The PDK used here is IHP SG13G2 with a modified .lib file: the timing, capacitance and power values were changed, while the .lef, .gds and wire RC files are unchanged. All results below are for the modified .lib, and differ from what the original PDK gives.

===== config.mk =====
export PLATFORM = ihp-sg13g2
export DESIGN_NAME = tt_um_jleugeri_ttt_token_gatherer
export DESIGN_NICKNAME = d
export VERILOG_FILES = /design/src/rtl/tt_um_jleugeri_ttt_token_gatherer.sv
export SDC_FILE = /design/constraint.sdc
export NUM_CORES = 1
export LEC_CHECK = 0
export BUFFER_PORTS_ARGS = -buffer_cell sg13g2_buf_4
export CORE_ASPECT_RATIO = 0.9
export CORE_MARGIN = 20
export CORE_UTILIZATION = 55
export DETAILED_ROUTE_END_ITERATION = 10
export LIB_FILES = /design/modified/sg13g2_stdcell_typ_1p20V_25C.lib
export PLACE_DENSITY = 0.86
export SLEW_MARGIN = 25
export SYNTH_ARGS = -nofsm -noshare
export SYNTH_HDL_FRONTEND = slang
export SYNTH_SLANG_ARGS = --single-unit
export TNS_END_PERCENT = 5

===== constraint.sdc =====
create_clock -name clk -period 2.2 [get_ports clk]
set_input_delay 0 -clock clk [delete_from_list [all_inputs] [get_ports clk]]
set_output_delay 0 -clock clk [all_outputs]
set_load 0.05 [all_outputs]

===== src/rtl/tt_um_jleugeri_ttt_token_gatherer.sv =====
// tt_um_jleugeri_ttt_token_gatherer: counts good/bad event edges per tick window and presents them via valid/ready.
// Define TTT_GATHER_SYNC_EN to put a 2-FF synchroniser in front of each event pin.
module tt_um_jleugeri_ttt_token_gatherer #(
    parameter int NEW_TOKENS_BITS = 4,
    parameter int TICK_BITS       = 8
) (
    input  logic                       clk,
    input  logic                       rst_n,
    input  logic                       good_event_in,
    input  logic                       bad_event_in,
    input  logic [TICK_BITS-1:0]       tick_period,
    output logic [NEW_TOKENS_BITS-1:0] new_good_tokens,
    output logic [NEW_TOKENS_BITS-1:0] new_bad_tokens,
    output logic                       tokens_valid,
    input  logic                       tokens_ready,
    output logic                       overflow
);
    typedef enum logic {IDLE, RUN} state_t;
    localparam logic [NEW_TOKENS_BITS-1:0] MAX = '1;

    state_t                     state_q, state_d;
    logic [TICK_BITS-1:0]       tick_q, tick_d;
    logic [1:0]                 pin, prev_q, evt;
    logic [NEW_TOKENS_BITS-1:0] g_acc_q, g_acc_d, b_acc_q, b_acc_d;
    logic [NEW_TOKENS_BITS-1:0] g_out_q, g_out_d, b_out_q, b_out_d;
    logic [NEW_TOKENS_BITS-1:0] g_inc, b_inc;
    logic                       valid_q, valid_d, ovf_q, ovf_d;
    logic                       g_sat, b_sat, wend, take;

`ifdef TTT_GATHER_SYNC_EN
    logic [1:0] s1_q, s2_q;
    always_ff @(posedge clk) begin
        if (!rst_n) begin
            s1_q <= '0;
            s2_q <= '0;
        end else begin
            s1_q <= {bad_event_in, good_event_in};
            s2_q <= s1_q;
        end
    end
    assign pin = s2_q;
`else
    assign pin = {bad_event_in, good_event_in};
`endif

    assign evt   = pin & ~prev_q;
    assign g_sat = g_acc_q == MAX;
    assign b_sat = b_acc_q == MAX;
    assign g_inc = g_acc_q + NEW_TOKENS_BITS'(evt[0] & ~g_sat);
    assign b_inc = b_acc_q + NEW_TOKENS_BITS'(evt[1] & ~b_sat);
    assign wend  = state_q == RUN && tick_period != '0 && tick_q == '0;
    // A window end only publishes when the holding register is free this edge
    assign take  = wend && (!valid_q || tokens_ready);

    always_ff @(posedge clk) begin
        if (!rst_n) begin
            state_q <= IDLE;
            tick_q  <= '0;
            prev_q  <= '0;
            g_acc_q <= '0;
            b_acc_q <= '0;
            g_out_q <= '0;
            b_out_q <= '0;
            valid_q <= 1'b0;
            ovf_q   <= 1'b0;
        end else begin
            state_q <= state_d;
            tick_q  <= tick_d;
            prev_q  <= pin;
            g_acc_q <= g_acc_d;
            b_acc_q <= b_acc_d;
            g_out_q <= g_out_d;
            b_out_q <= b_out_d;
            valid_q <= valid_d;
            ovf_q   <= ovf_d;
        end
    end

    always_comb begin
        state_d = tick_period == '0 ? IDLE : RUN;
        tick_d  = tick_period == '0 ? '0 :
                  (state_q == IDLE || tick_q == '0) ? tick_period - TICK_BITS'(1) : tick_q - TICK_BITS'(1);
    end

    always_comb begin
        g_acc_d = take ? '0 : g_inc;
        b_acc_d = take ? '0 : b_inc;
        g_out_d = take ? g_inc : g_out_q;
        b_out_d = take ? b_inc : b_out_q;
        valid_d = take ? 1'b1 : valid_q && !tokens_ready;
        ovf_d   = ovf_q | (evt[0] & g_sat) | (evt[1] & b_sat) | (wend & ~take);
    end

    assign new_good_tokens = g_out_q;
    assign new_bad_tokens  = b_out_q;
    assign tokens_valid    = valid_q;
    assign overflow        = ovf_q;
endmodule


===== ihp-sg13g2_excerpts/config.mk =====
# Excerpt of ihp-sg13g2/config.mk
# A value set with ?= is a default, which the design's own settings replace.
export DONT_USE_CELLS += \
sg13g2_lgcp_1 \
sg13g2_sighold \
sg13g2_slgcp_1 \
sg13g2_dfrbp_2
export IO_PLACER_V ?= Metal2
export IO_PLACER_H ?= Metal3
export MIN_ROUTING_LAYER    ?= Metal2
export MAX_ROUTING_LAYER    ?= Metal5

===== ihp-sg13g2_excerpts/tech.lef =====
# Excerpt of ihp-sg13g2/lef/sg13g2_tech.lef
LAYER Metal2
  TYPE ROUTING ;
  DIRECTION VERTICAL ;
  PITCH 0.48 ;
  WIDTH 0.20 ;
END Metal2
LAYER Metal3
  TYPE ROUTING ;
  DIRECTION HORIZONTAL ;
  PITCH 0.42 ;
  WIDTH 0.20 ;
END Metal3
LAYER Metal4
  TYPE ROUTING ;
  DIRECTION VERTICAL ;
  PITCH 0.48 ;
  WIDTH 0.20 ;
END Metal4
LAYER Metal5
  TYPE ROUTING ;
  DIRECTION HORIZONTAL ;
  PITCH 0.42 ;
  WIDTH 0.20 ;
END Metal5
# Excerpt of ihp-sg13g2/lef/sg13g2_stdcell.lef
SITE CoreSite
  CLASS CORE ;
  SIZE 0.48 BY 3.78 ;
END CoreSite

===== ihp-sg13g2_excerpts/setRC.tcl =====
# Excerpt of ihp-sg13g2/setRC.tcl
# kohm/um and pF/um, for estimates until the routed wires are extracted.
set_layer_rc -layer Metal2 -resistance 2.53519E-03 -capacitance 1.69121E-04
set_layer_rc -layer Metal3 -resistance 1.54329E-03 -capacitance 1.82832E-04
set_layer_rc -layer Metal4 -resistance 6.31424E-04 -capacitance 1.66454E-04
set_layer_rc -layer Metal5 -resistance 6.84051E-04 -capacitance 8.57431E-05
set_wire_rc -signal -resistance 2.07259E-03 -capacitance 1.73072E-04
set_wire_rc -clock -resistance 2.48603E-03 -capacitance 1.44812E-04

===== ihp-sg13g2_excerpts/modified/cells.lib =====
/* Modified .lib (not the original IHP SG13G2 values) */
/* An excerpt, not the whole library; the values are the modified ones that the flow read. Cells:
   for some kinds of gate, the type with the most instances after synthesis of run 1. Some cells of
   the worst setup path after synthesis of run 1 are included. Some of that path's arcs have their
   delay table, with only the index points near the path's slews and loads. The other tables are
   samples, cut to their first index points. Other cells, attributes and tables are omitted. */
/* /design/modified/sg13g2_stdcell_typ_1p20V_25C.lib (modified) */
library (sg13g2_stdcell_typ_1p20V_25C) {
  delay_model : table_lookup;
  capacitive_load_unit (1,pf);
  leakage_power_unit : "1pW";
  time_unit : "1ns";
  voltage_unit : "1V";
  nom_voltage : 1.2;
  power_lut_template (POWER_7x7ds1) {
    variable_1 : input_transition_time;
    variable_2 : total_output_net_capacitance;
  }
  lu_table_template (TIMING_DELAY_7x7ds1) {
    variable_1 : input_net_transition;
    variable_2 : total_output_net_capacitance;
  }
  power_lut_template (passive_POWER_7x1ds1) {
    variable_1 : input_transition_time;
  }
  cell (sg13g2_a21oi_1) {
    area : 9.072;
    cell_leakage_power : 215.217;
    pin (Y) {
      direction : "output";
      function : "!((A1*A2)+B1)";
      timing () {
        related_pin : "A1";
        timing_sense : negative_unate;
        timing_type : combinational;
        cell_rise (TIMING_DELAY_7x7ds1) {
          index_1 ("0.0186, 0.0966, 0.174");
          index_2 ("0.001, 0.0234, 0.039");
          values ( \
            "0.0652052, 0.248397, 0.373543", \
            "0.10098, 0.293515, 0.41925", \
            "0.120564, 0.331448, 0.458783" \
          );
        }
      }
      internal_power () {
        related_pin : "B1";
        rise_power (POWER_7x7ds1) {
          index_1 ("0.0186, 0.0966");
          index_2 ("0.001, 0.0234, 0.039");
          values ( \
            "0.00282212, 0.00338519, 0.00333325", \
            "0.00274732, 0.00307201, 0.00313245" \
          );
        }
      }
    }
    pin (A1) {
      direction : "input";
      capacitance : 0.00250155;
    }
    pin (A2) {
      direction : "input";
      capacitance : 0.00253108;
    }
    pin (B1) {
      direction : "input";
      capacitance : 0.00238898;
    }
  }
  cell (sg13g2_and2_1) {
    area : 9.072;
    cell_leakage_power : 198.158;
    pin (X) {
      direction : "output";
      function : "(A*B)";
      timing () {
        related_pin : "A";
        timing_sense : positive_unate;
        timing_type : combinational;
        cell_rise (TIMING_DELAY_7x7ds1) {
          index_1 ("0.0186, 0.0966, 0.174");
          index_2 ("0.001, 0.0234");
          values ( \
            "0.0994462, 0.202623", \
            "0.147731, 0.252368", \
            "0.179416, 0.285293" \
          );
        }
      }
    }
    pin (A) {
      direction : "input";
      capacitance : 0.00195777;
    }
    pin (B) {
      direction : "input";
      capacitance : 0.00195281;
    }
  }
  cell (sg13g2_buf_1) {
    area : 7.2576;
    cell_leakage_power : 257.039;
    pin (X) {
      direction : "output";
      function : "A";
      timing () {
        related_pin : "A";
        timing_sense : positive_unate;
        timing_type : combinational;
        cell_rise (TIMING_DELAY_7x7ds1) {
          index_1 ("0.0186, 0.0966, 0.174");
          index_2 ("0.001, 0.0234, 0.039");
          values ( \
            "0.0626231, 0.145297, 0.200203", \
            "0.104548, 0.188027, 0.243023", \
            "0.130773, 0.215182, 0.270072" \
          );
        }
      }
    }
    pin (A) {
      direction : "input";
      capacitance : 0.00190125;
    }
  }
  cell (sg13g2_dfrbpq_1) {
    area : 48.9888;
    cell_leakage_power : 857.667;
    pin (Q) {
      direction : "output";
      function : "IQ";
      timing () {
        related_pin : "CLK";
        timing_sense : non_unate;
        timing_type : rising_edge;
        cell_rise (TIMING_DELAY_7x7ds1) {
          index_1 ("0.0186, 0.0966");
          index_2 ("0.001, 0.0234, 0.039");
          values ( \
            "0.209458, 0.296885, 0.354928", \
            "0.259803, 0.348001, 0.4062" \
          );
        }
      }
    }
    pin (CLK) {
      direction : "input";
      capacitance : 0.00276968;
      internal_power () {
        rise_power (passive_POWER_7x1ds1) {
          index_1 ("0.0186, 0.0966, 0.174");
          values ( \
            "0.0130352, 0.0125794, 0.0126105" \
          );
        }
      }
    }
    pin (D) {
      direction : "input";
      capacitance : 0.00141962;
    }
    pin (RESET_B) {
      direction : "input";
      capacitance : 0.00508666;
    }
    ff (IQ,IQN) {
      clear : "RESET_B'";
      clocked_on : "CLK";
      next_state : "D";
    }
  }
  cell (sg13g2_inv_1) {
    area : 5.4432;
    cell_leakage_power : 137.977;
    pin (Y) {
      direction : "output";
      function : "!(A)";
      timing () {
        related_pin : "A";
        timing_sense : negative_unate;
        timing_type : combinational;
        cell_rise (TIMING_DELAY_7x7ds1) {
          index_1 ("0.0186, 0.0966, 0.174");
          index_2 ("0.001, 0.0234");
          values ( \
            "0.0390729, 0.161304", \
            "0.0756835, 0.24202", \
            "0.0939727, 0.305957" \
          );
        }
      }
    }
    pin (A) {
      direction : "input";
      capacitance : 0.00252336;
    }
  }
  cell (sg13g2_mux2_1) {
    area : 18.144;
    cell_leakage_power : 337.484;
    pin (X) {
      direction : "output";
      function : "(!S*A0)+(S*A1)";
      timing () {
        related_pin : "A0";
        timing_sense : positive_unate;
        timing_type : combinational;
        cell_rise (TIMING_DELAY_7x7ds1) {
          index_1 ("0.0186, 0.0966, 0.174");
          index_2 ("0.001, 0.0234, 0.039");
          values ( \
            "0.0917597, 0.173782, 0.225339", \
            "0.133007, 0.215416, 0.267085", \
            "0.161076, 0.244522, 0.296357" \
          );
        }
      }
      internal_power () {
        related_pin : "S";
        rise_power (POWER_7x7ds1) {
          index_1 ("0.0186, 0.0966");
          index_2 ("0.001, 0.0234");
          values ( \
            "0.0181535, 0.0189147", \
            "0.0179709, 0.0186935" \
          );
        }
      }
    }
    pin (A0) {
      direction : "input";
      capacitance : 0.00216883;
    }
    pin (A1) {
      direction : "input";
      capacitance : 0.00225;
    }
    pin (S) {
      direction : "input";
      capacitance : 0.00393924;
    }
  }
  cell (sg13g2_nand2_1) {
    area : 7.2576;
    cell_leakage_power : 140.555;
    pin (Y) {
      direction : "output";
      function : "!(A*B)";
    }
    pin (A) {
      direction : "input";
      capacitance : 0.0032611;
    }
    pin (B) {
      direction : "input";
      capacitance : 0.00336528;
    }
  }
  cell (sg13g2_nand4_1) {
    area : 10.8864;
    pin (Y) {
      direction : "output";
      function : "!(A*B*C*D)";
      timing () {
        related_pin : "C";
        timing_sense : negative_unate;
        timing_type : combinational;
        cell_fall (TIMING_DELAY_7x7ds1) {
          index_1 ("0.0186, 0.0966, 0.174");
          index_2 ("0.001, 0.0234, 0.039");
          values ( \
            "0.144125, 0.467947, 0.69091", \
            "0.190809, 0.522526, 0.746247", \
            "0.223429, 0.569969, 0.794954" \
          );
        }
      }
    }
    pin (A) {
      direction : "input";
      capacitance : 0.00324426;
    }
    pin (B) {
      direction : "input";
      capacitance : 0.00340168;
    }
    pin (C) {
      direction : "input";
      capacitance : 0.00342285;
    }
    pin (D) {
      direction : "input";
      capacitance : 0.00338925;
    }
  }
  cell (sg13g2_nor2b_1) {
    area : 9.072;
    cell_leakage_power : 359.512;
    pin (Y) {
      direction : "output";
      function : "!(A+!B_N)";
      timing () {
        related_pin : "A";
        timing_sense : negative_unate;
        timing_type : combinational;
        cell_rise (TIMING_DELAY_7x7ds1) {
          index_1 ("0.0186, 0.0966, 0.174");
          index_2 ("0.001, 0.0234, 0.039");
          values ( \
            "0.0399139, 0.189939, 0.291829", \
            "0.0658271, 0.229797, 0.331817", \
            "0.0797964, 0.267586, 0.371215" \
          );
        }
      }
    }
    pin (A) {
      direction : "input";
      capacitance : 0.00283578;
    }
    pin (B_N) {
      direction : "input";
      capacitance : 0.00219795;
    }
  }
  cell (sg13g2_o21ai_1) {
    area : 9.072;
    cell_leakage_power : 178.562;
    pin (Y) {
      direction : "output";
      function : "!((A1+A2)*B1)";
      timing () {
        related_pin : "A1";
        timing_sense : negative_unate;
        timing_type : combinational;
        cell_rise (TIMING_DELAY_7x7ds1) {
          index_1 ("0.0186, 0.0966");
          index_2 ("0.001, 0.0234");
          values ( \
            "0.0995938, 0.333204", \
            "0.142069, 0.381488" \
          );
        }
      }
    }
    pin (A1) {
      direction : "input";
      capacitance : 0.00377614;
    }
    pin (A2) {
      direction : "input";
      capacitance : 0.00374147;
    }
    pin (B1) {
      direction : "input";
      capacitance : 0.00359479;
    }
  }
  cell (sg13g2_or3_1) {
    area : 12.7008;
    cell_leakage_power : 176.788;
    pin (X) {
      direction : "output";
      function : "(A+B+C)";
      timing () {
        related_pin : "B";
        timing_sense : positive_unate;
        timing_type : combinational;
        cell_rise (TIMING_DELAY_7x7ds1) {
          index_1 ("0.0186, 0.0966");
          index_2 ("0.001, 0.0234");
          values ( \
            "0.11397, 0.236722", \
            "0.185555, 0.309453" \
          );
        }
      }
    }
    pin (A) {
      direction : "input";
      capacitance : 0.00285365;
    }
    pin (B) {
      direction : "input";
      capacitance : 0.00278039;
    }
    pin (C) {
      direction : "input";
      capacitance : 0.00264339;
    }
  }
  cell (sg13g2_tiehi) {
    area : 7.2576;
    cell_leakage_power : 81.2925;
    pin (L_HI) {
      direction : "output";
      function : "1";
    }
  }
  cell (sg13g2_xnor2_1) {
    area : 14.5152;
    cell_leakage_power : 500.551;
    pin (Y) {
      direction : "output";
      function : "!(A^B)";
      timing () {
        related_pin : "A";
        timing_sense : non_unate;
        timing_type : combinational;
        cell_rise (TIMING_DELAY_7x7ds1) {
          index_1 ("0.0186, 0.0966");
          index_2 ("0.001, 0.0234");
          values ( \
            "0.0805062, 0.275894", \
            "0.121268, 0.323503" \
          );
        }
      }
    }
    pin (A) {
      direction : "input";
      capacitance : 0.00607153;
    }
    pin (B) {
      direction : "input";
      capacitance : 0.00549537;
    }
  }
}

# results with the modified .lib
# --- Word level (Yosys, flattened, before mapping) ---
# Cells that the tools add are included.
word_totals:
  reg_bits: 29
  input_bits: 13
  output_inout_bits: 10
  word_cells: 46
op_classes:
  n_addsub: 4
  eq_ne: 2
  n_mux: 3
  n_bitwise: 15
  reduce_logical: 13
op_table:
  columns: ["cell", "n"]
  rows:
  - ["$logic_not A8 Y1", 2]
  - ["$sub A8 B1 Y8 const B", 2]
  - ["$add A4 B4 Y4", 2]
  - ["$and A1 B4 Y4", 2]
  - ["$eq A4 B4 Y1 const B", 2]
  - ["$mux W8", 1]
  - ["$not A1 Y4", 2]
  - ["$reduce_bool A8 Y1", 1]
  - ["$logic_and A1 B1 Y1", 4]
  - ["$reduce_or A2 Y1", 2]
  - ["$and A1 B1 Y1", 3]
  - ["$not A1 Y1", 3]
  - ["$or A1 B1 Y1", 3]
  - ["$and A2 B2 Y2", 1]
  - ["$logic_not A1 Y1", 2]
  - ["$logic_or A1 B1 Y1", 2]
  - ["$mux W1", 2]
  - ["$not A2 Y2", 1]

# --- Depth between registers and ports, before layout ---
# Gate-level depths: netlist of run 1.
logic_depth:
  depth_word: 7
  ltp_mapped: 7
  depth_no_buf: 5

# --- Worst setup path before layout of run 1 ---
# No wires, ideal clock.
synth_path:
  path_type: "reg-to-reg"
  from: "register tick_q[6]"
  to: "register tick_q[5]"
  setup_time_ns: 0.195
  t_arrival_ns: 1.582
  required_ns: 2.005
  setup_slack_ns: 0.423
  path_stages_with_launch: 6
  n_path_buf: 0
  period_less_slack_ns: 1.777
  cell_sequence: "dfrbpq_1 or3_1 or4_2 nand4_1 or2_2 a21oi_1"
synth_between:
  elab_chain_len: 3
synth_lines:
  columns: ["element", "line_no", "text"]
  rows:
  - ["from (decl)", "22", "logic [TICK_BITS-1:0] tick_q, tick_d;"]
  - ["from (signal assigned)", "68", "tick_q <= tick_d;"]
  - ["$logic_not A8 Y1", "82", "(state_q == IDLE || tick_q == '0) ? tick_period - TICK_BITS'(1) : tick_q - TICK_BITS'(1);"]
  - ["$logic_or A1 B1 Y1", "82", null]
  - ["$mux W8", "82", null]
# No other way between the ends.
# A chain may end at the register's enable or synchronous reset.

# --- Final worst setup path of run 1 ---
layout_path:
  from: "register tick_q[4]"
  to: "register g_out_q[2] (netlist: new_good_tokens[2])"
layout_between:
  elab_chain_len: 3
layout_lines:
  columns: ["element", "line_no", "text"]
  rows:
  - ["$logic_not A8 Y1", "51", "assign wend = state_q == RUN && tick_period != '0 && tick_q == '0;"]
  - ["$logic_and A1 B1 Y1", "51", null]
  - ["$logic_and A1 B1 Y1", "53", "assign take = wend && (!valid_q || tokens_ready);"]
  - ["to (signal assigned)", "72", "g_out_q <= g_out_d;"]
  - ["to (decl)", "25", "logic [NEW_TOKENS_BITS-1:0] g_out_q, g_out_d, b_out_q, b_out_d;"]
# No other way between the ends.

# --- Cells and area after synthesis of run 1, for the excerpt's cell types ---
synth_cell_usage:
  columns: ["cell_type", "n", "area_um2"]
  rows:
  - ["dfrbpq_1", 29, 1420.7]
  - ["a21oi_1", 15, 136.1]
  - ["nand2_1", 14, 101.6]
  - ["and2_1", 12, 108.9]
  - ["nor2b_1", 10, 90.7]
  - ["o21ai_1", 9, 81.6]
  - ["mux2_1", 7, 127.0]
  - ["inv_1", 7, 38.1]
  - ["or3_1", 3, 38.1]
  - ["buf_1", 3, 21.8]
  - ["xnor2_1", 2, 29.0]
  - ["nand4_1", 2, 21.8]
  - ["tiehi", 1, 7.3]
  - ["types not in the excerpt (19)", 53, 547.9]
  - ["total", 167, 2770.6]

# --- Cell delays on the worst setup path before layout of run 1 ---
# No wires, ideal clock.
synth_launch:
  path_type: "reg-to-reg"
  launch_clock_arrival_ns: 0.0000
synth_arcs:
  columns: ["cell_type", "arc", "edge_in_out", "in_slew_ns", "load_cap_pF", "cell_delay_ns"]
  rows:
  - ["dfrbpq_1", "CLK to Q", "rise to rise", 0.0000, 0.0106, 0.2347]
  - ["or3_1", "B to X", "rise to rise", 0.0722, 0.0084, 0.2040]
  - ["or4_2", "D to X", "rise to rise", 0.0859, 0.0055, 0.2024]
  - ["nand4_1", "C to Y", "rise to fall", 0.0553, 0.0182, 0.4179]
  - ["or2_2", "A to X", "fall to fall", 0.4262, 0.0025, 0.4270]
  - ["a21oi_1", "A1 to Y", "fall to rise", 0.0781, 0.0014, 0.0960]
synth_capture:
  t_arrival_ns: 1.5819
  required_ns: 2.0052
  setup_slack_ns: 0.4233

# results with the modified .lib
==> results of run 1 <==
==> through the flow <==
step | setup WS [ns] | cell area (um2) | cells
after global routing | 0.02380 | 3565 | 236
final | 0.2002 | 3565 | 236
after detailed placement | 0.1870 | 3291 | 218
after global placement | 0.3432 | 3291 | 218
after floorplan | 0.4233 | 2974 | 195
after CTS | 0.1595 | 3563 | 236
==> area by class of cell <==
class / count / area [um2]
Timing Repair Buffer: 34 / 460.9
Clock buffer: 12 / 174.2
Tie cell: 29 / 210.5
Multi-Input combinational cell: 125 / 1261
Sequential cell: 29 / 1421
Fill cell: 209 / 1216
Inverter: 7 / 38.10
==> synth_stat cells, drive strengths merged (3+ instances only) <==
master / count
nand2b: 10
nor2b: 10
mux2: 8
or3: 3
nand2: 14
nor2: 10
or2: 4
nor3: 9
a21oi: 15
and2: 12
buf: 5
nor4: 3
nand3: 3
o21ai: 9
dfrbpq: 29
inv: 7
==> tightest hold or removal path, stage by stage <==
cell      delay [ns]
buf_4           0.08
nand2b_1        0.15
a21oi_1         0.10
==> layer usage <==
layer,vias to the layer above,wire (um),share of wire,global-route usage
Metal3,38,1869,0.37,0.08084
Metal4,0,169,0.034,0
Metal5,-,0,0,0
Metal2,591,2990,0.59,0.1760
Metal1,702,-,-,-
==> power groups by stage <==
stage | Clock [uW] | Combinational (uW) | Sequential [uW]
2_1_floorplan | 0 | 155 | 932
3_3_place_gp | 0 | 214 | 924
3_5_place_dp | 0 | 222 | 926
4_1_cts | 422 | 233 | 915
5_1_grt | 445 | 253 | 917
6_report | 417 | 235 | 915
==> how the worst max path moves through the flow <==
stage	startpoint	end	slack (ns)	cells past startpoint
finish	tick_q[4]	new_good_tokens[2]	0.20	6
global route	tick_q[4]	new_good_tokens[2]	0.02	6
floorplan	tick_q[6]	tick_q[5]	0.42	5
detailed placement	tick_q[4]	new_good_tokens[2]	0.19	6
global placement	tick_q[4]	new_bad_tokens[2]	0.34	6
CTS	tick_q[4]	new_good_tokens[2]	0.16	6
==> repair_timing <==
action                                 4_1_cts  5_1_grt
setup endpoints to repair                    0        1
hold buffers                                 6        0
endpoints found under the hold margin        5        0
gates resized for setup                      0        1
==> registers in the layout, summed over array words and instances, names as in the netlist <==
register / count
b_acc_q: 4
g_acc_q: 4
new_bad_tokens: 4
new_good_tokens: 4
overflow: 1
prev_q: 2
state_q: 1
tick_q: 8
tokens_valid: 1
==> kinds of logic after synthesis <==
kind of cell | after synthesis | share of synthesized area
mux | 8 | 0.05305
buf+inv | 12 | 0.03012
simple gates | 87 | 0.2921
compound gates | 27 | 0.09365
flops | 29 | 0.5128
xor+xnor | 3 | 0.01572
other cells | 1 | 0.002620
==> placed cells by master, fill, tap and decap left out, types with 2 or more instances in the layout <==
cell type and count:
o21ai_1 9, mux2_1 7, nor2_1 10, buf_4 34, and2_1 12, nor4_1 3
xnor2_1 2, inv_1 7, a221oi_1 2, or3_1 3, nand4_1 2, nand2b_1 10
nor3_1 8, nand3_1 3, or2_1 3, a21oi_1 15, nor2b_1 10, and3_1 2
nand2_1 14, buf_1 6, dfrbpq_1 29, dlygate4sd3_1 6, tiehi 29
==> run metrics, run 1 <==
Die H=107.3 um; row count=17; top_reg_cell synth=dfrbpq_1; final count of negative-setup-slack endpoints=0; Max Cap Violations=0; Sw Share=0.1549; die width=114.8 um; reg2reg end=new_good_tokens[2]; number of setup buffers added after CTS=0; Int Power=1324 uW; combinational group share of total power=0.150; Tot GR Track Use=0.06107; RSZ-0062 raised after global routing=no; Synth Cell Area=2771 um2; Max Freq=500.0 MHz; Via Count=1331; crit end category=flip-flop; Hold Path End=tokens_valid; total wire length=5029 um; Diodes inserted=0; Post-DRT Antenna Nets=0; tapcell count=0; Clock Latency Late Sink=0.27 ns; Worst Path Required=2.27 ns; #FFs+latches synth=29; Nets=248; PwrDens=439.5 nW/um2; Crit-path slowest cell=and4_2; Yosys top cell area share=0.5128; crit path cell chain=nor3_1 -> and3_1 -> and4_2 -> buf_1 -> nand2_1 -> a21oi_1; Design Power=1567 uW; NetSw=242.7 uW; dpl hpwl=3991 um; first-pass GRT wire length=8157 um; Critical Path Fanout Max=8; Sequential Power Share=0.584; Clock Tree Buf Depth=2; core box area=4781 um2; CTS buffer count=9; status=finished clean; Area growth syn-to-layout=28.68%; Reg2Reg Launch Point=tick_q[4]; fin util=0.7457; synth warn=1; Post-route DRC=0; period utilization=0.9090; measured slew at the worst slew-check pin=0.4023 ns; Final Hold Viols=0; Hold Path Depth=3; crit path launch type=flip-flop; die footprint=12320 um2; max-fanout violation count=0; DR WL/cell=21.31 um; setup slack, reg-to-reg=0.20 ns; Worst Hold Slack=0.1302 ns; Setup CP Type=reg2reg; largest cells by area after synthesis=dfrbpq_1 (51%), a21oi_1 (4.9%), mux2_1 (4.6%); I/O pins=23; Avg Vias per Cell=5.640; skew final=0.008780 ns; max-slew violations=0; CP top delay family=simple AND/OR/NAND/NOR gates; clk sinks=29; initial DRC count=55; Synth Area per Inst=16.59 um2; Netlist cell types=32; IO Port Bufs=22; initial antenna violation count=0; largest area contributor in the netlist=dfrbpq_1; Reg2Reg Depth=6; Min Clock Period, post-route=2.000 ns; Max-slew headroom=0.8396; Reg clk slew, reported paths=0.05 ns; worst hold path type=in2reg; share of cells above drive strength 1=0.1653; CTS tree=done; WP buf/inv=1; placer congestion estimate=0.4636; hold path start=tokens_ready; Clock Power Share=0.266; initial core utilization=0.5795; static leakage=0.1642 uW; Seq/Total Area, Yosys=0.5128; Arrival @ worst endpoint=2.07 ns; vias in the first global route=1310; pin count of the biggest net entering global routing=9; CP max stage delay=0.42 ns; Pre-Repair DR Iteration Count=4; worst vdd ir=1725 uV; # H-tree levels=3; Synth Instances=167; Root Buffer=buf_4; GR Overflow Total=0; setup total negative slack=0 ns
Note: power is estimated with default switching activity, not from simulation.
==> run 2: changes to the inputs <==
Settings changed: MAX_ROUTING_LAYER set to Metal4, PLACE_DENSITY 0.86 to not set, PLACE_DENSITY_LB_ADDON set to 0.1.
# results with the modified .lib
==> run 2 against run 1 <==
Against the previous run:
- global-route usage grew 1.8 points
- die area is the same
- non-clock buffer count is the same
- power shrank 0.53%
- wire length shrank 8.1%
- first-iteration DRC count grew 11%
- maximum frequency grew 0.42%
- final cell count is the same
- combinational power is essentially flat
- critical path type is now in2reg
- critical endpoint is now tick_q[5]
- highest routed layer unchanged
==> run metrics, run 2 (same netlist as run 1, synthesis figures left out) <==
CTS buffer count=9 (unchanged); DR WL/cell=19.59 um (was 21.31 um); status=finished clean (unchanged); PwrDens=437.4 nW/um2 (was 439.5 nW/um2); IO Port Bufs=22 (unchanged); total wire length=4623 um (was 5029 um); Worst Path Required=2.27 ns (about the same); Area growth syn-to-layout=28.62% (was 28.68%); GR Overflow Total=0 (unchanged); Post-route DRC=0 (unchanged); pin count of the biggest net entering global routing=9 (unchanged); Reg2Reg Launch Point=tick_q[4] (unchanged); Arrival @ worst endpoint=2.06 ns (was 2.07 ns); Clock Latency Late Sink=0.27 ns (about the same); Post-CTS Resized=0 (unchanged); Max Cap Violations=0 (unchanged); initial core utilization=0.5795 (unchanged); Metal4 Routed Length=59 um (was 169 um); # H-tree levels=3 (unchanged); worst hold path type=in2reg (unchanged); Post-DP Area=3291 um2 (unchanged); setup total negative slack=0 ns (unchanged); crit path launch type=input port (was flip-flop); Min Clock Period, post-route=1.992 ns (was 2.000 ns); Critical Path Fanout Max=4 (was 8); Root Buffer=buf_4 (unchanged); Diodes inserted=0 (unchanged); Metal2 WL=2551 um (was 2990 um); initial antenna violation count=0 (unchanged); placer congestion estimate=0.6032 (was 0.4636); Metal3 WL post-DR=2012 um (was 1869 um); number of flip-flops in the largest register=8 (unchanged); max-fanout violation count=0 (unchanged); Max-slew headroom=0.8274 (was 0.8396); first-pass GRT wire length=7581 um (was 8157 um); Design Power=1559 uW (was 1567 uW); I/O pins=23 (unchanged); setup slack, reg-to-reg=0.23 ns (was 0.20 ns); most frequent cells in the layout=buf_4 (34), dfrbpq_1 (29), tiehi (29), a21oi_1 (15), nand2_1 (14) (unchanged); final count of negative-setup-slack endpoints=0 (unchanged); CP max stage delay=0.46 ns (was 0.42 ns); initial DRC count=61 (was 55); Sequential cell area=1421 um2 (unchanged); number of setup buffers added after CTS=0 (unchanged); Reg clk slew, reported paths=0.05 ns (about the same); Clock Tree Buf Depth=2 (unchanged); Avg Vias per Cell=5.331 (was 5.640); share of cells above drive strength 1=0.1610 (was 0.1653); Final Hold Viols=0 (unchanged); reg2reg end=new_bad_tokens[2] (was new_good_tokens[2]); dpl hpwl=3714 um (was 3991 um); most common cell after layout, fill and taps aside=buf_4 (unchanged); die width=114.8 um (unchanged); Crit-path slowest cell=dlygate4sd3_1 (was and4_2); Nets=248 (unchanged); Tot GR Track Use=0.07862 (was 0.06107); max-slew violations=0 (unchanged); Setup CP Type=in2reg (was reg2reg); Die H=107.3 um (unchanged); Critical Path Source=tick_period[0] (was tick_q[4]); skew final=0.004095 ns (was 0.008780 ns); Final Cell Area=3563 um2 (was 3565 um2); CTS tree=done (unchanged); Post-DRT Antenna Nets=0 (unchanged); worst vdd ir=4876 uV (was 1725 uV); crit path cell chain=dlygate4sd3_1 -> buf_4 -> nor3_2 -> or4_2 -> nand4_1 -> or2_2 -> a21oi_1 (was nor3_1 -> and3_1 -> and4_2 -> buf_1 -> nand2_1 -> a21oi_1); crit path to=tick_q[5] (was new_good_tokens[2]); core box area=4781 um2 (unchanged); static leakage=0.1608 uW (was 0.1642 uW); RSZ-0062 raised after global routing=no (unchanged); tapcell count=0 (unchanged); Via Count=1258 (was 1331); vias in the first global route=1352 (was 1310); area of the multi-input gates=1259 um2 (was 1261 um2); hold path start=tokens_ready (unchanged); row count=17 (unchanged); crit end category=flip-flop (unchanged); clk sinks=29 (unchanged); Max Freq=502.1 MHz (was 500.0 MHz); fillcell total=225 (was 209); Pre-Repair DR Iteration Count=4 (unchanged); largest reg by FF count=tick_q (unchanged); Reg2Reg Depth=6 (unchanged); die footprint=12320 um2 (unchanged); period utilization=0.9053 (was 0.9090); measured slew at the worst slew-check pin=0.4327 ns (was 0.4023 ns)
## run 2: changes by cell type in the layout (fill, tap and decap cells not counted)
cell    delta
and4_1     +1
and4_2     -1
## run 2: final cells by class
type	count	share of cell area
sequential	29	0.3987
tie	29	0.05906
clock buffer	12	0.04888
multi-input combinational	125	0.3534
inverter	7	0.01069
timing repair buffer	34	0.1293
## run 2: stage by stage
step / hold WS [ns] / worst slack (ns) / util / cells
after floorplan: 0.1237 / 0.4233 / - / 195
after global placement: 0.2205 / 0.3059 / 0.6884 / 218
after CTS: 0.1230 / 0.2204 / 0.7454 / 236
final: 0.1280 / 0.2084 / 0.7454 / 236
after global routing: 0.1587 / 0.05098 / 0.7454 / 236
after detailed placement: 0.2216 / 0.2184 / 0.6884 / 218
## run 2: timing repair
item                                    in CTS  in global routing
hold buffers                                 6                  0
endpoints found under the hold margin        5                  0
endpoints found under the setup margin       0                  0
## run 2: power breakdown
group	internal [uW]	switching, uW	total [uW]
sequential	894	19.6	914
combinational	139	92.8	232
clock	290	122	413
total	1320	235	1560
## run 2: layer usage
metal / vias up / part of all wire / GRT usage
Metal3: 15 / 0.44 / 0.08808
Metal2: 542 / 0.55 / 0.1446
Metal5: - / 0 / -
Metal1: 701 / - / -
Metal4: 0 / 0.013 / 0
## run 2: how the worst min path moves through the flow
stage                   end  slack (ns)  cells after the start
6_report       tokens_valid        0.13                      3
5_1_grt           tick_q[2]        0.16                      5
4_1_cts        tokens_valid        0.12                      3
3_5_place_dp      prev_q[1]        0.22                      2
3_3_place_gp      prev_q[1]        0.22                      2
2_1_floorplan     tick_q[0]        0.12                      1
## run 2: critical path, delay by kind of cell
kind | cells | cell delay, ns
buffers and inverters | 2 | 0.58
AOI/OAI and AO/OA | 1 | 0.11
and+or+nand+nor | 4 | 1.37
==> run 3: changes to the inputs <==
Settings changed: CORE_UTILIZATION 55 to 57.
# results with the modified .lib
==> run 3 against run 2 <==
Against the previous run:
- clock power increased by 3%
- sequential share of layout area increased by 0.081 points
- clock skew about the same
- die area decreased by 2.3%
- global-route usage increased by 1.6 points
- maximum frequency decreased by 2.5%
- setup slack got worse by 0.051 ns
- via count increased by 5.0%
- count of clock-buffer cells in the layout unchanged
- flip-flop and latch count unchanged
- critical path depth decreased by 1
- first-iteration DRC count decreased by 11%
- critical path type is now reg2reg
==> run metrics, run 3 (same netlist as run 1, synthesis figures left out) <==
initial antenna violation count=0 (unchanged); worst hold path type=in2reg (unchanged); Max Freq=489.5 MHz (was 502.1 MHz); period utilization=0.9286 (was 0.9053); Worst Path Required=2.30 ns (was 2.27 ns); Die H=106.1 um (was 107.3 um); DR WL/cell=22.87 um (was 19.59 um); Reg2Reg Depth=6 (unchanged); Post-DRT Antenna Nets=0 (unchanged); worst vdd ir=3621 uV (was 4876 uV); die width=113.5 um (was 114.8 um); number of flip-flops in the largest register=8 (unchanged); Tot GR Track Use=0.09437 (was 0.07862); IO Port Bufs=22 (unchanged); Max-slew headroom=0.8402 (was 0.8274); Arrival @ worst endpoint=2.14 ns (was 2.06 ns); max-slew violations=0 (unchanged); Min Clock Period, post-route=2.043 ns (was 1.992 ns); CTS tree=done (unchanged); setup total negative slack=0 ns (unchanged); max-fanout violation count=0 (unchanged); core box area=4413 um2 (was 4781 um2); GR Overflow Total=0 (unchanged); most common cell after layout, fill and taps aside=buf_4 (unchanged); total wire length=5374 um (was 4623 um); pin count of the biggest net entering global routing=9 (unchanged); row count=16 (was 17); dpl hpwl=4025 um (was 3714 um); worst setup margin=0.1571 ns (was 0.2084 ns); Sequential cell area=1421 um2 (unchanged); number of setup buffers added after CTS=0 (unchanged); static leakage=0.1317 uW (was 0.1608 uW); hold path start=tick_period[7] (was tokens_ready); PwrDens=443.5 nW/um2 (was 437.4 nW/um2); Final Hold Viols=0 (unchanged); Reg2Reg Launch Point=tick_q[7] (was tick_q[4]); Avg Vias per Cell=5.621 (was 5.331); crit path launch type=flip-flop (was input port); Clock Tree Buf Depth=2 (unchanged); Setup CP Type=reg2reg (was in2reg); most frequent cells in the layout=buf_4 (34), dfrbpq_1 (29), tiehi (29), a21oi_1 (15), nand2_1 (14) (unchanged); skew final=0.003637 ns (was 0.004095 ns); largest reg by FF count=tick_q (unchanged); Diodes inserted=0 (unchanged); Reg clk slew, reported paths=0.05 ns (about the same); status=finished clean (unchanged); placer congestion estimate=0.6117 (was 0.6032); initial core utilization=0.6279 (was 0.5795); die footprint=12050 um2 (was 12320 um2); Max Cap Violations=0 (unchanged); area of the multi-input gates=1259 um2 (unchanged); measured slew at the worst slew-check pin=0.4006 ns (was 0.4327 ns); Root Buffer=buf_4 (unchanged); Critical Path Fanout Max=8 (was 4); Pre-Repair DR Iteration Count=4 (unchanged); crit end category=flip-flop (unchanged); Hold Path Depth=4 (was 3); Clock Latency Late Sink=0.28 ns (was 0.27 ns); first-pass GRT wire length=8654 um (was 7581 um); setup slack at placement=0.2325 ns (was 0.2184 ns); vias in the first global route=1325 (was 1352); reg2reg end=new_bad_tokens[1] (was new_bad_tokens[2]); fillcell total=187 (was 225); CTS buffer count=9 (unchanged); Hold Path End=tick_q[7] (was tokens_valid); Post-route DRC=0 (unchanged); Area growth syn-to-layout=28.36% (was 28.62%); Nets=247 (was 248); setup slack, reg-to-reg=0.16 ns (was 0.23 ns); tapcell count=0 (unchanged); final count of negative-setup-slack endpoints=0 (unchanged); initial DRC count=54 (was 61); I/O pins=23 (unchanged); Via Count=1321 (was 1258); Critical Path Source=tick_q[7] (was tick_period[0]); clk sinks=29 (unchanged); RSZ-0062 raised after global routing=no (unchanged); share of cells above drive strength 1=0.1617 (was 0.1610); # H-tree levels=3 (unchanged)
-- run 3: area by class of cell --
class | instances | area share
repair buffers | 33 | 0.1276
flip-flops and latches | 29 | 0.3995
tie cells | 29 | 0.05918
clock buffers | 12 | 0.04898
multi-input cells | 125 | 0.3541
inverters | 7 | 0.01071
-- run 3: power breakdown --
| part | internal (uW) | switching, uW |
|---|---|---|
| Sequential | 894 | 20.3 |
| Clock | 290 | 136 |
| Combinational | 139 | 97.9 |
-- run 3: repair_timing --
item	in CTS	in global routing
resized for setup	0	0
endpoints found under the hold margin	5	0
hold buffers	6	0
-- run 3: worst max-delay path: stages (launching register included) --
cell and delay, ns:
dfrbpq_1 0.27, nor3_1 0.24, and3_1 0.34, and4_1 0.46
buf_1 0.26, nand2b_1 0.20, a21oi_1 0.10
-- run 3: layer usage --
| metal | GRT usage | vias to the layer above | wire length, um |
|---|---|---|---|
| Metal5 | - | - | 0 |
| Metal2 | 0.2010 | 587 | 3319 |
| Metal3 | 0.08519 | 32 | 1927 |
| Metal4 | 0 | 0 | 127 |
| Metal1 | - | 702 | - |
-- run 3: through the flow --
stage,power [uW],instance area [um2],cells,util,hold slack (ns)
floorplan,1087,2974,195,-,0.1237
global placement,1137,3284,217,0.7442,0.2163
detailed placement,1148,3284,217,0.7442,0.2194
CTS,1572,3556,235,0.8059,0.1243
global route,1620,3556,235,0.8059,0.1488
finish,1577,3556,235,0.8059,0.1315
-- run 3: worst max-delay path by stage --
stage               slack (ns)           endpoint  depth (start not counted)
finish                    0.16  new_bad_tokens[1]                          6
global route              0.02  new_bad_tokens[1]                          6
CTS                       0.21  new_bad_tokens[1]                          6
detailed placement        0.23  new_bad_tokens[1]                          6
global placement          0.35  new_bad_tokens[1]                          6
floorplan                 0.42          tick_q[5]                          5
